==> src/rtl/divider_freq_meter_pkg.sv <==
// Shared types and default sizing for the divided-clock frequency meter.
package divider_freq_meter_pkg;

  localparam int unsigned NCH_DEF    = 10;
  localparam int unsigned CNT_W_DEF  = 16;
  localparam int unsigned GATE_W_DEF = 16;
  localparam int unsigned SEL_W      = 4;

  typedef enum logic [1:0] {
    IDLE    = 2'd0,
    MEASURE = 2'd1,
    LATCH   = 2'd2
  } state_e;

endpackage

==> src/rtl/divider_freq_meter_chan.sv <==
// One measured channel: synchronizer, rising-edge detect and saturating edge counter.
module divider_freq_meter_chan
  import divider_freq_meter_pkg::*;
#(
  parameter int unsigned CNT_W = CNT_W_DEF
) (
  input  logic             clk,
  input  logic             rst,
  input  logic             sig,
  input  logic             clr,
  input  logic             en,
  output logic [CNT_W-1:0] count_c,
  output logic             overflow_c
);

  localparam logic [CNT_W-1:0] CNT_MAX = '1;

  logic             s1, s2, s3;
  logic             rise_c;
  logic [CNT_W-1:0] count;
  logic             overflow;

  assign rise_c = s2 & ~s3;

  // Synchronizer runs in every state so no stale edge shows up when a window opens.
  always_ff @(posedge clk) begin
    if (rst) begin
      s1       <= 1'b0;
      s2       <= 1'b0;
      s3       <= 1'b0;
      count    <= '0;
      overflow <= 1'b0;
    end else begin
      s1       <= sig;
      s2       <= s1;
      s3       <= s2;
      count    <= count_c;
      overflow <= overflow_c;
    end
  end

  // Next count is exported so the top can latch the final window edge without an extra cycle.
  always_comb begin
    count_c    = count;
    overflow_c = overflow;
    if (clr) begin
      count_c    = '0;
      overflow_c = 1'b0;
    end else if (en && rise_c) begin
      if (count == CNT_MAX) begin
        overflow_c = 1'b1;
      end else begin
        count_c = count + CNT_W'(1);
      end
    end
  end

endmodule

==> src/rtl/divider_freq_meter.sv <==
// Gated edge counter for up to 16 divided clocks; latches per-channel counts and reads them by index.
module divider_freq_meter
  import divider_freq_meter_pkg::*;
#(
  parameter int unsigned NCH    = NCH_DEF,
  parameter int unsigned CNT_W  = CNT_W_DEF,
  parameter int unsigned GATE_W = GATE_W_DEF
) (
  input  logic              clk,
  input  logic              rst,
  input  logic              start,
  input  logic [GATE_W-1:0] gate_cycles,
  input  logic [NCH-1:0]    sig_in,
  output logic              busy,
  output logic              done,
  input  logic [SEL_W-1:0]  rd_sel,
  output logic [CNT_W-1:0]  rd_count,
  output logic [NCH-1:0]    overflow
);

  state_e            state, state_nxt_c;
  logic [GATE_W-1:0] win, win_nxt_c;
  logic              clr_c, en_c, latch_c;
  logic [CNT_W-1:0]  cnt_c [NCH];
  logic [NCH-1:0]    ovf_c;
  logic [CNT_W-1:0]  result [NCH];
  logic [CNT_W-1:0]  rd_mux_c;

  for (genvar gi = 0; gi < int'(NCH); gi++) begin : g_chan
    divider_freq_meter_chan #(.CNT_W(CNT_W)) u_chan (
      .clk        (clk),
      .rst        (rst),
      .sig        (sig_in[gi]),
      .clr        (clr_c),
      .en         (en_c),
      .count_c    (cnt_c[gi]),
      .overflow_c (ovf_c[gi])
    );
  end

  always_ff @(posedge clk) begin
    if (rst) begin
      state <= IDLE;
      win   <= '0;
      busy  <= 1'b0;
      done  <= 1'b0;
    end else begin
      state <= state_nxt_c;
      win   <= win_nxt_c;
      busy  <= (state_nxt_c == MEASURE);
      done  <= (state_nxt_c == LATCH);
    end
  end

  // Window runs exactly gate_cycles MEASURE cycles; a zero gate goes straight to LATCH.
  always_comb begin
    state_nxt_c = state;
    win_nxt_c   = win;
    clr_c       = 1'b0;
    en_c        = 1'b0;
    latch_c     = 1'b0;
    case (state)
      IDLE: begin
        if (start) begin
          clr_c       = 1'b1;
          win_nxt_c   = gate_cycles;
          state_nxt_c = (gate_cycles == '0) ? LATCH : MEASURE;
        end
      end
      MEASURE: begin
        en_c      = 1'b1;
        win_nxt_c = win - GATE_W'(1);
        if (win == GATE_W'(1)) begin
          state_nxt_c = LATCH;
        end
      end
      LATCH:   state_nxt_c = IDLE;
      default: state_nxt_c = IDLE;
    endcase
    latch_c = (state_nxt_c == LATCH);
  end

  always_comb begin
    rd_mux_c = '0;
    for (int i = 0; i < int'(NCH); i++) begin
      if (rd_sel == SEL_W'(i)) begin
        rd_mux_c = result[i];
      end
    end
  end

  always_ff @(posedge clk) begin
    if (rst) begin
      for (int i = 0; i < int'(NCH); i++) begin
        result[i] <= '0;
      end
      overflow <= '0;
      rd_count <= '0;
    end else begin
      if (latch_c) begin
        for (int i = 0; i < int'(NCH); i++) begin
          result[i] <= cnt_c[i];
        end
        overflow <= ovf_c;
      end
      rd_count <= rd_mux_c;
    end
  end

endmodule

==> config.mk <==
export PLATFORM = ihp-sg13g2
export DESIGN_NAME = divider_freq_meter
export DESIGN_NICKNAME = d
export VERILOG_FILES = /design/src/rtl/divider_freq_meter_pkg.sv /design/src/rtl/divider_freq_meter_chan.sv /design/src/rtl/divider_freq_meter.sv
export SDC_FILE = /design/constraint.sdc
export NUM_CORES = 1
export LEC_CHECK = 0
export ABC_AREA = 1
export BUFFER_PORTS_ARGS = -buffer_cell sg13g2_buf_4
export CORE_ASPECT_RATIO = 0.8
export CORE_MARGIN = 25
export CORE_UTILIZATION = 45
export CTS_BUF_LIST = sg13g2_buf_4 sg13g2_buf_8
export CTS_CLUSTER_DIAMETER = 40
export DETAILED_ROUTE_END_ITERATION = 10
export PLACE_DENSITY = 0.7
export SLEW_MARGIN = 20
export SYNTH_ARGS = -nofsm -noshare
export SYNTH_HDL_FRONTEND = slang
export SYNTH_SLANG_ARGS = --single-unit
==> constraint.sdc <==
create_clock -name clk -period 3.5 [get_ports clk]
set_input_delay 0.525 -clock clk [delete_from_list [all_inputs] [get_ports clk]]
set_output_delay 0.525 -clock clk [all_outputs]
set_load 0.01 [all_outputs]
==> results of run 1 <==
area by class of cell:
type | instances | area [um2]
Tie cell | 404 | 2930
Clock inverter | 39 | 323
Fill cell | 4419 | 36300
Timing Repair Buffer | 198 | 1870
Inverter | 240 | 1330
Sequential cell | 404 | 19800
Clock buffer | 107 | 2520
Multi-Input combinational cell | 1530 | 13600
registers in the layout, summed over array words and instances (netlist names):
name and flops:
busy 1, done 1, g_chan.u_chan.count 160, g_chan.u_chan.overflow 10
g_chan.u_chan.s1 10, g_chan.u_chan.s2 10, g_chan.u_chan.s3 10, overflow 10
rd_count 16, result 160, win 16
cells by family after synthesis:
kind of cell           share of synthesized area (%)
other                                         0.0202
AO/OA/AOI/OAI                                   12.2
buffers and inverters                           7.21
XOR/XNOR                                        2.26
AND/OR/NAND/NOR                                 23.3
flip-flops                                      55.0
cells in the mapped netlist (all sizes together):
| library cell | number |
|---|---|
| xnor2 | 46 |
| inv | 240 |
| a21o | 25 |
| xor2 | 10 |
| o21ai | 248 |
| nor2b | 47 |
| buf | 138 |
| nand2 | 510 |
| nor4 | 16 |
| a22oi | 20 |
| nor2 | 209 |
| or2 | 2 |
| and4 | 2 |
| nand3 | 85 |
| and2 | 27 |
| nor3 | 63 |
| nand3b | 8 |
| tiehi | 1 |
| dfrbpq | 404 |
| nand4 | 28 |
| and3 | 5 |
| a21oi | 127 |
| nand2b | 21 |
| a221oi | 31 |
worst max-delay path, delay by kind of cell (launching register included):
| family | cells | cell delay, ns |
|---|---|---|
| and+or+nand+nor | 6 | 0.85 |
| DFF | 1 | 0.25 |
| AOI/OAI and AO/OA | 1 | 0.06 |
| buffers and inverters | 6 | 1.00 |
cell usage in the layout (no fill, tap or decap), types with 16 or more instances in the layout:
cell type        count
sg13g2_buf_1       137
sg13g2_xnor2_1      46
sg13g2_nand3_1      85
sg13g2_a21o_1       25
sg13g2_nand4_1      28
sg13g2_tiehi       404
sg13g2_a221oi_1     31
sg13g2_buf_8       107
sg13g2_nor3_2       16
sg13g2_nor2_1      196
sg13g2_inv_1       243
sg13g2_dfrbpq_1    404
sg13g2_nor3_1       47
sg13g2_nand2b_1     20
sg13g2_buf_4        60
sg13g2_a21oi_1     125
sg13g2_o21ai_1     248
sg13g2_a22oi_1      20
sg13g2_nor2b_1      45
sg13g2_and2_1       27
sg13g2_inv_2        23
sg13g2_nand2_1     500
path summary, 6_finish.rpt:
check | start | end | slack [ns] | depth (start not counted)
max | done | result[5][0] | 1.19 | 13
min | g_chan[8].u_chan.s1 | g_chan[8].u_chan.s2 | 0.26 | 1
max reg2reg | done | result[5][0] | 1.19 | 13
min reg2reg | g_chan[8].u_chan.s1 | g_chan[8].u_chan.s2 | 0.26 | 1
power groups by stage:
stage / registers [W] / clock network, W / logic (W)
finish: 0.00630 / 0.00376 / 0.000310
global route: 0.00630 / 0.00397 / 0.000346
CTS: 0.00630 / 0.00378 / 0.000299
detailed placement: 0.00636 / 0 / 0.000298
global placement: 0.00636 / 0 / 0.000293
floorplan: 0.00635 / 0 / 0.000200
routing by layer:
metal / up-vias / part of all wire [%]
Metal4: 8 / 4.5
Metal3: 527 / 48
Metal1: 8591 / -
Metal5: - / 0.078
Metal2: 7496 / 48
per-stage QoR:
step,worst slack (ns),instances
after detailed placement,0.942,2776
after global placement,0.980,2776
after global routing,1.02,2922
after floorplan,2.02,2716
after CTS,1.23,2922
final,1.19,2922
==> reports/metrics.yaml, run 1 <==
sta:
  minimum_hold_slack_ns: 0.256
  setup_viol_count_final: 0
  grt_setup_unrepaired: "no"
  report.final.hold_viol_count: 0
  tightest_slew_ns: 0.585
  final.period_utilization_pct: 66.1
  timing.max_slew.rel_slack_pct: 76.7
  fmaxAchievable_ghz: 0.432
  fanout_violations: 1
  finalCriticalPeriod_ns: 2.31
  fin_skew_ns: 0.0152
  setup-tns-final_ns: 0
  timing_max_transition_violations_final: 0
global_route:
  grt_pass1_wl_mm: 119
  grt_max_degree: 17
  grt_use_metal3_pct: 16.2
  globalRoutemetal2Util_pct: 20.8
  initial_antenna_violation_count: 0
  global_route.overflow_total: 0
  grt_usage_pct: 9.20
  busiest_layer: "Metal2"
  first_global_vias: 16900
  grt_util_metal4_pct: 0.0751
pwr:
  power.leakage_nw: 2450
  max-vdd-ir-drop_v: 0.00510
  pwr-share-clk_pct: 36.3
  power.internal_w: 0.00867
  power.switching_w: 0.00169
  share_seq_of_total_power_pct: 60.8
  power.share.combinational_pct: 3.0
  total_power_consumption_of_the_routed_design_w: 0.0104
  powerDensity_nw_per_um2: 245
  swShare_pct: 16.3
status:
  violations: "max-fanout violations"
  status: "finished with violations"
placed_design:
  place.detailed.hpwl_mm: 64.0
  buffer_ports.inserted: 60
  post_dp_cell_area_um2: 39500
  globalplace.congestion: 0.484
detailed_routing:
  vias: 16600
  final_antenna_net_count: 0
  drtPass1Iterations: 5
  wirelength_metal2_mm: 37.7
  routed_wire_length_per_instance_um: 27.1
  vias_per_cell: 5.69
  route.final.wire_length_mm: 79.1
  detailroute.wirelength.metal4_mm: 3.54
  wl_metal3_mm: 37.8
  drtIter0Drc: 1105
  route.detailed.drc: 0
clocking:
  cts.reportedPaths.clkPinSlew_ns: 0.03
  hold_buffers: 0
  clock-sinks: 404
  tritoncts: "built"
  worst_skew_late_latency_ns: 0.36
  cts.htree.levels: 4
  clk_path_buf_depth: 3
  numCtsBuffers: 88
  clock-root-buffer: "sg13g2_buf_8"
  post_cts_resized: 0
  post-cts-setup-buffers: 0
synth:
  synth_top_cells_by_area: "sg13g2_dfrbpq_1 (55%), sg13g2_nand2_1 (10%), sg13g2_o21ai_1 (6.3%)"
  post-synth-top-area-cell: "sg13g2_dfrbpq_1"
  post_synth_inst_count: 2313
  mappedNetlistArea_um2: 36000
  synth-seq-cells: 404
  yosysWarningCount: 1
  synthDominantCellAreaShare_pct: 55.0
  synthesis.area_per_instance_um2: 15.6
  ys_seq_area_share_pct: 55.0
  synth.lib_cells_used.distinct: 36
floorplan:
  die_y_um: 303
  pin_count: 61
  tap-cell-count: 0
  core-area_um2: 78700
  num_rows: 66
  die_w_um: 366
  floorplan.initialDensity_pct: 45.7
  die-area_um2: 111000
critical_path:
  timing.critical_path.fanout_max: 8
  cp_cell_sequence: "inv_4 > nand2_1 > nor2_1 > nand3_1 > nand2_1 > nor2_1 > buf_1 > buf_1 > buf_1 > buf_1 > buf_1 > nand2_1 > o21ai_1"
  setup.worst_path.class: "flip-flop to flip-flop"
  data_arrival_critical_path_ns: 2.52
  timing.critical_path.required_ns: 3.71
  worstSetupEndpointType: "flip-flop"
  delay_of_the_slowest_cell_on_the_worst_path_ns: 0.28
  cpMostUsedCell: "sg13g2_buf_1"
  worstSetupStartpointType: "flip-flop"
  timing.critical_path.slowest_stage_cell: "sg13g2_nand2_1"
final_layout:
  drive_gt1_share_pct: 8.66
  finalInstanceArea_um2: 42400
  finalCoreUtilization_pct: 53.8
  final_net_count: 2899
  antenna-diode-count: 0
  syn_to_final_growth_pct: 17.7
worst_hold_path:
  hold_path_class: "flip-flop to flip-flop"
job:
  cap_violations: 0
Power figures use the tool's default switching activity.
==> inputs of run 2 (changes only) <==
--- a/config.mk
+++ b/config.mk
@@ -5,7 +5,7 @@
 export SDC_FILE = /design/constraint.sdc
 export NUM_CORES = 1
 export LEC_CHECK = 0
-export ABC_AREA = 1
+export ABC_AREA = 0
 export BUFFER_PORTS_ARGS = -buffer_cell sg13g2_buf_4
 export CORE_ASPECT_RATIO = 0.8
 export CORE_MARGIN = 25
==> constraint.sdc (replaced) <==
create_clock -name clk -period 2.25 [get_ports clk]
set_input_delay 0.3375 -clock clk [delete_from_list [all_inputs] [get_ports clk]]
set_output_delay 0.3375 -clock clk [all_outputs]
set_load 0.01 [all_outputs]
==> run 2 against run 1 <==
Compared with the run above:
- the flow still finishes with violations (max-fanout violations)
- clock skew hardly changed
- first-iteration DRC count is 19% lower
- critical path depth is 7 lower
- register-to-register slack worse by 0.89 ns
- clock power is 59% higher
- clock-buffer cell count is 4 higher
- final cell count is 8.9% lower
- maximum frequency is 19% higher
- utilization is 0.60 points lower
- critical path type unchanged
==> reports/metrics.yaml, run 2 <==
critical_path:
  timing.critical_path.required_ns: 2.48  # -1.23 ns
  timing.critical_path.fanout_max: 8  # unchanged
  worstSetupEndpointType: "flip-flop"
  delay_of_the_slowest_cell_on_the_worst_path_ns: 0.51  # +0.23 ns
  worstPathBufferInverterCount: 1  # -5
  data_arrival_critical_path_ns: 2.18  # -0.34 ns
  timing.critical_path.slowest_stage_cell: "sg13g2_nor2b_1"
  worstSetupStartpointType: "flip-flop"
  r2r_setup_slk_ns: 0.30  # -0.89 ns
  path_delay_family: "simple AND/OR/NAND/NOR gates"
  cp_cell_sequence: "nor2b_2 > and4_1 > nor2b_1 > buf_2 > and2_1 > a21o_1"
  setup.worst_path.class: "flip-flop to flip-flop"
floorplan:
  num_rows: 66  # unchanged
  die-area_um2: 110000  # -0.66%
  core-area_um2: 78400  # -0.30%
  tap-cell-count: 0  # unchanged
  pin_count: 61  # unchanged
  die_y_um: 302  # -0.32%
  die_w_um: 365  # -0.33%
  floorplan.initialDensity_pct: 45.5  # -0.21 points
sta:
  timing_max_transition_violations_final: 0  # unchanged
  finalCriticalPeriod_ns: 1.95  # -0.362 ns
  minimum_hold_slack_ns: 0.134  # -0.122 ns
  final.period_utilization_pct: 86.7  # +21 points
  grt_setup_unrepaired: "no"
  fanout_violations: 1  # unchanged
  report.final.hold_viol_count: 0  # unchanged
  tightest_slew_ns: 0.592  # +0.00687 ns
  timing.max_slew.rel_slack_pct: 76.4  # -0.27 points
  fmaxAchievable_ghz: 0.512  # +19%
  setup-tns-final_ns: 0  # unchanged
  setup_viol_count_final: 0  # unchanged
  fin_skew_ns: 0.0150  # -0.000230 ns
placed_design:
  globalplace.congestion: 0.489  # +1.1%
  place.detailed.hpwl_mm: 59.9  # -6.4%
  buffer_ports.inserted: 60  # unchanged
detailed_routing:
  drtPass1Iterations: 5  # unchanged
  route.detailed.drc: 0  # unchanged
  final_antenna_net_count: 0  # unchanged
  vias_per_cell: 5.98  # +5.1%
  route.final.wire_length_mm: 74.7  # -5.5%
  vias: 15900  # -4.2%
  drtIter0Drc: 897  # -19%
  routed_wire_length_per_instance_um: 28.1  # +3.7%
clocking:
  tritoncts: "built"
  cts.htree.levels: 4  # unchanged
  cts.reportedPaths.clkPinSlew_ns: 0.03  # about the same
  clk_path_buf_depth: 3  # unchanged
  post_cts_resized: 0  # unchanged
  clock-sinks: 404  # unchanged
  hold_buffers: 0  # unchanged
  worst_skew_late_latency_ns: 0.35  # about the same
  numCtsBuffers: 92  # +4.5%
  post-cts-setup-buffers: 0  # unchanged
  clock-root-buffer: "sg13g2_buf_8"
synth:
  ys_seq_area_share_pct: 55.4  # +0.43 points
  synth.lib_cells_used.distinct: 35  # -2.8%
  post_synth_inst_count: 2115  # -8.6%
  synth_top_cells_by_area: "sg13g2_dfrbpq_1 (55%), sg13g2_a22oi_1 (3.8%), sg13g2_o21ai_1 (3.7%)"
  yosysWarningCount: 1  # unchanged
  yosysMostFrequentCell: "sg13g2_dfrbpq_1"
  synthesis.area_per_instance_um2: 16.9  # +8.5%
  synth-seq-cells: 404  # unchanged
  mappedNetlistArea_um2: 35700  # -0.77%
  synthDominantCellAreaShare_pct: 55.4  # +0.43 points
  post-synth-top-area-cell: "sg13g2_dfrbpq_1"
  ys_top_cells_by_count: "sg13g2_dfrbpq_1 (404), sg13g2_nand2_1 (178), sg13g2_buf_1 (161), sg13g2_nor2_1 (146), sg13g2_o21ai_1 (145)"
  synth_ff_type: "sg13g2_dfrbpq_1"
pwr:
  powerDensity_nw_per_um2: 388  # +59%
  power.leakage_nw: 2500  # +1.7%
  max-vdd-ir-drop_v: 0.00843  # +65%
job:
  cap_violations: 0  # unchanged
final_layout:
  most-common-layout-cells: "sg13g2_dfrbpq_1 (404), sg13g2_tiehi (404), sg13g2_nand2_1 (178)"
  drive_gt1_share_pct: 9.13  # +0.47 points
  sequential_cell_area_um2: 19800  # unchanged
  antenna-diode-count: 0  # unchanged
  syn_to_final_growth_pct: 17.0
  final_net_count: 2639  # -9.0%
  multi_input_area_um2: 13500  # -0.96%
  largestRegisters: "g_chan.u_chan.count: 160 flops, result: 160 flops"
  fill_cells: 4325  # -2.1%
global_route:
  grt_max_degree: 17  # unchanged
  global_route.overflow_total: 0  # unchanged
  grt_pass1_wl_mm: 112  # -5.7%
  initial_antenna_violation_count: 0  # unchanged
  first_global_vias: 16000  # -5.3%
  grt_usage_pct: 8.77  # -0.43 points
status:
  status: "finished with violations"
  violations: "max-fanout violations"
worst_hold_path:
  hold_path_class: "input pin to flip-flop"
[run 2: layout make-up]
type / instances / area share [%]
repair buffers: 232 / 5.23
flip-flops and latches: 404 / 47.4
multi-input cells: 1388 / 32.2
inverters: 84 / 1.10
tie cells: 404 / 7.02
clock inverters: 40 / 0.760
clock buffers: 111 / 6.27
[run 2: cell families (layout without fill, tap and decap cells)]
kind of cell	Yosys count	after routing	synth area share [%]
AOI/OAI and AO/OA	469	469	13.2
DFF	404	404	55.4
xor gates and xnor gates	48	48	1.95
muxes	26	26	1.32
and+or+nand+nor	845	845	21.2
other	1	404	0.0203
buffers and inverters	322	467	6.85
[run 2: worst paths after layout]
path / from / endpoint / cells after the start
hold reg to reg: g_chan[7].u_chan.s1 / g_chan[7].u_chan.s2 / 1
hold / removal: sig_in[4] / g_chan[4].u_chan.s1 / 2
setup / recovery: busy / result[3][11] / 6
setup reg to reg: busy / result[3][11] / 6
[run 2: where the power goes]
part	internal [W]	total, W	switching [W]
sequential	0.00978	0.00981	0.0000273
combinational	0.000131	0.000440	0.000308
clock	0.00371	0.00596	0.00225
[run 2: stage by stage]
stage	instance area, um2	power [W]	instances	worst slack (ns)	utilization, %
2_1_floorplan	38600	0.0102	2518	0.819	-
3_3_place_gp	38800	0.0103	2512	0.444	49.5
3_5_place_dp	38800	0.0103	2512	0.371	49.5
4_1_cts	41800	0.0162	2663	0.352	53.2
5_1_grt	41800	0.0166	2663	0.206	53.2
6_report	41800	0.0162	2663	0.298	53.2
[run 2: layer usage]
metal   wire [um]  GRT usage, %
Metal2      37200          20.7
Metal4       2800         0.182
Metal3      34600          14.8
Metal5        128        0.0217
==> inputs of run 3 (changes only) <==
==> constraint.sdc (replaced) <==
create_clock -name clk -period 2.3 [get_ports clk]
set_input_delay 0.345 -clock clk [delete_from_list [all_inputs] [get_ports clk]]
set_output_delay 0.345 -clock clk [all_outputs]
set_load 0.01 [all_outputs]
==> run 3 against run 2 <==
Compared with the run above:
- the run still ends with max-fanout violations unresolved
- utilization down 0.092 points
- non-clock buffer count down 5
- register-to-register slack better by 0.02 ns
- sequential share of layout area up 0.083 points
- routed wire length up 1.3%
- clock power down 3%
- critical path depth up 4
- largest power group unchanged
==> reports/metrics.yaml, run 3 (synthesized netlist as in run 2, its figures left out) <==
status:
  status: "finished with violations"
  violations: "max-fanout violations"
final_layout:
  syn_to_final_growth_pct: 16.8
  most-common-layout-cells: "sg13g2_dfrbpq_1 (404), sg13g2_tiehi (404), sg13g2_nand2_1 (178)"
  final_cell_count_without_fillers: 2659  # -0.15%
  final_net_count: 2634  # -0.19%
  largestRegisters: "g_chan.u_chan.count: 160 flops, result: 160 flops"
  finalCoreUtilization_pct: 53.2  # -0.092 points
  drive_gt1_share_pct: 8.65  # -0.48 points
  antenna-diode-count: 0  # unchanged
floorplan:
  die-area_um2: 110000  # unchanged
  floorplan.initialDensity_pct: 45.5  # unchanged
  core-area_um2: 78400  # unchanged
  num_rows: 66  # unchanged
  tap-cell-count: 0  # unchanged
  pin_count: 61  # unchanged
  die_w_um: 365  # unchanged
  die_y_um: 302  # unchanged
detailed_routing:
  route.final.wire_length_mm: 75.7  # +1.3%
  detailroute.wirelength.metal4_mm: 3.08  # +9.8%
  wl_metal3_mm: 35.1  # +1.5%
  drtIter0Drc: 1030  # +15%
  vias_per_cell: 6.06  # +1.3%
  routed_wire_length_per_instance_um: 28.5  # +1.5%
  final_antenna_net_count: 0  # unchanged
  vias: 16100  # +1.1%
  drtPass1Iterations: 5  # unchanged
  wirelength_metal2_mm: 37.4  # +0.43%
  route.detailed.drc: 0  # unchanged
sta:
  setup_viol_count_final: 0  # unchanged
  finalCriticalPeriod_ns: 1.98  # +0.0295 ns
  tightest_slew_ns: 0.536  # -0.0567 ns
  grt_setup_unrepaired: "no"
  fmaxAchievable_ghz: 0.505  # -1.5%
  final_critical_path_setup_slack_ns: 0.319  # +0.0205 ns
  setup-tns-final_ns: 0  # unchanged
  timing_max_transition_violations_final: 0  # unchanged
  minimum_hold_slack_ns: 0.140  # +0.00643 ns
  timing.max_slew.rel_slack_pct: 78.6  # +2.3 points
  fin_skew_ns: 0.0183  # +0.00328 ns
  fanout_violations: 1  # unchanged
  final.period_utilization_pct: 86.1  # -0.60 points
  report.final.hold_viol_count: 0  # unchanged
clocking:
  numCtsBuffers: 92  # unchanged
  clock-root-buffer: "sg13g2_buf_8"
  worst_skew_late_latency_ns: 0.35  # about the same
  clk_path_buf_depth: 3  # unchanged
  post_cts_resized: 0  # unchanged
  hold_buffers: 0  # unchanged
  clock-sinks: 404  # unchanged
  tritoncts: "built"
  cts.reportedPaths.clkPinSlew_ns: 0.03  # about the same
  post-cts-setup-buffers: 0  # unchanged
  cts.htree.levels: 4  # unchanged
placed_design:
  globalplace.congestion: 0.489  # about the same
  buffer_ports.inserted: 60  # unchanged
  place.detailed.instances: 2507  # -0.20%
  place.detailed.hpwl_mm: 60.7  # +1.4%
  pre_cts_ws_ns: 0.267  # -0.103 ns
pwr:
  max-vdd-ir-drop_v: 0.00466  # -45%
  power.leakage_nw: 2490  # -0.22%
  powerDensity_nw_per_um2: 379  # -2.4%
critical_path:
  timing.critical_path.required_ns: 2.51  # +0.03 ns
  cpMostUsedCell: "sg13g2_buf_1"
  delay_of_the_slowest_cell_on_the_worst_path_ns: 0.31  # -0.20 ns
  cp-startpoint: "busy"
  data_arrival_critical_path_ns: 2.19  # about the same
  worstSetupStartpointType: "flip-flop"
  worstSetupEndpointType: "flip-flop"
  timing.critical_path.fanout_max: 8  # unchanged
  cp_cell_sequence: "buf_1 > inv_2 > nand2_1 > buf_1 > nand2b_1 > buf_1 > buf_4 > nor3_1 > nand2_1 > o21ai_1"
  setup.worst_path.class: "flip-flop to flip-flop"
  rr_startpoint: "busy"
  timing.critical_path.slowest_stage_cell: "sg13g2_nand2b_1"
global_route:
  grt_pass1_wl_mm: 115  # +2.0%
  grt_usage_pct: 8.95  # +0.18 points
  grt_max_degree: 17  # unchanged
  first_global_vias: 16200  # +1.3%
  initial_antenna_violation_count: 0  # unchanged
  global_route.overflow_total: 0  # unchanged
worst_hold_path:
  hold_path_startpoint: "sig_in[8]"
  hold_path_class: "input pin to flip-flop"
job:
  cap_violations: 0  # unchanged
## run 3: changes by cell type in the layout (fill, tap and decap cells not counted)
| cell | change |
|---|---|
| sg13g2_inv_1 | +9 |
| sg13g2_buf_2 | -8 |
| sg13g2_inv_2 | -7 |
| sg13g2_buf_4 | +3 |
| sg13g2_buf_8 | -3 |
| sg13g2_inv_4 | +1 |
| sg13g2_inv_8 | +1 |
## run 3: report_power, final
part	total (W)	switching (W)	internal, W
clock	0.00578	0.00223	0.00355
combinational	0.000431	0.000302	0.000129
sequential	0.00959	0.0000271	0.00956
total	0.0158	0.00255	0.0132
## run 3: worst paths after layout
kind                                            end  slack (ns)  cells after the start
worst max-delay path                  result[3][12]        0.32                     10
worst min-delay path            g_chan[8].u_chan.s1        0.14                      2
worst min register to register  g_chan[7].u_chan.s2        0.26                      1
worst max register to register        result[3][12]        0.32                     10
## run 3: through the flow
stage / instance area, um2 / total power, W
3_5_place_dp: 38800 / 0.0101
2_1_floorplan: 38600 / 0.00997
5_1_grt: 41700 / 0.0162
4_1_cts: 41700 / 0.0158
6_report: 41700 / 0.0158
3_3_place_gp: 38800 / 0.0101
## run 3: worst max-delay path, delay by kind of cell (launching register included)
kind / cells / cell delay (ns)
buf+inv: 5 / 0.82
compound gates: 1 / 0.07
flops: 1 / 0.24
simple gates: 4 / 0.72
## run 3: routing by layer
metal	vias up	track usage, %	share of wire (%)
Metal1	8174	-	-
Metal2	7408	21.1	49
Metal3	510	15.0	46
Metal4	14	0.190	4.1
Metal5	-	0.0402	0.24
## run 3: final cells by class
cell class	count	area [um2]
fill	4360	36700
sequential	404	19800
multi-input combinational	1388	13500
tie	404	2930
clock buffer	108	2550
timing repair buffer	227	2160
inverter	84	459
clock inverter	44	345
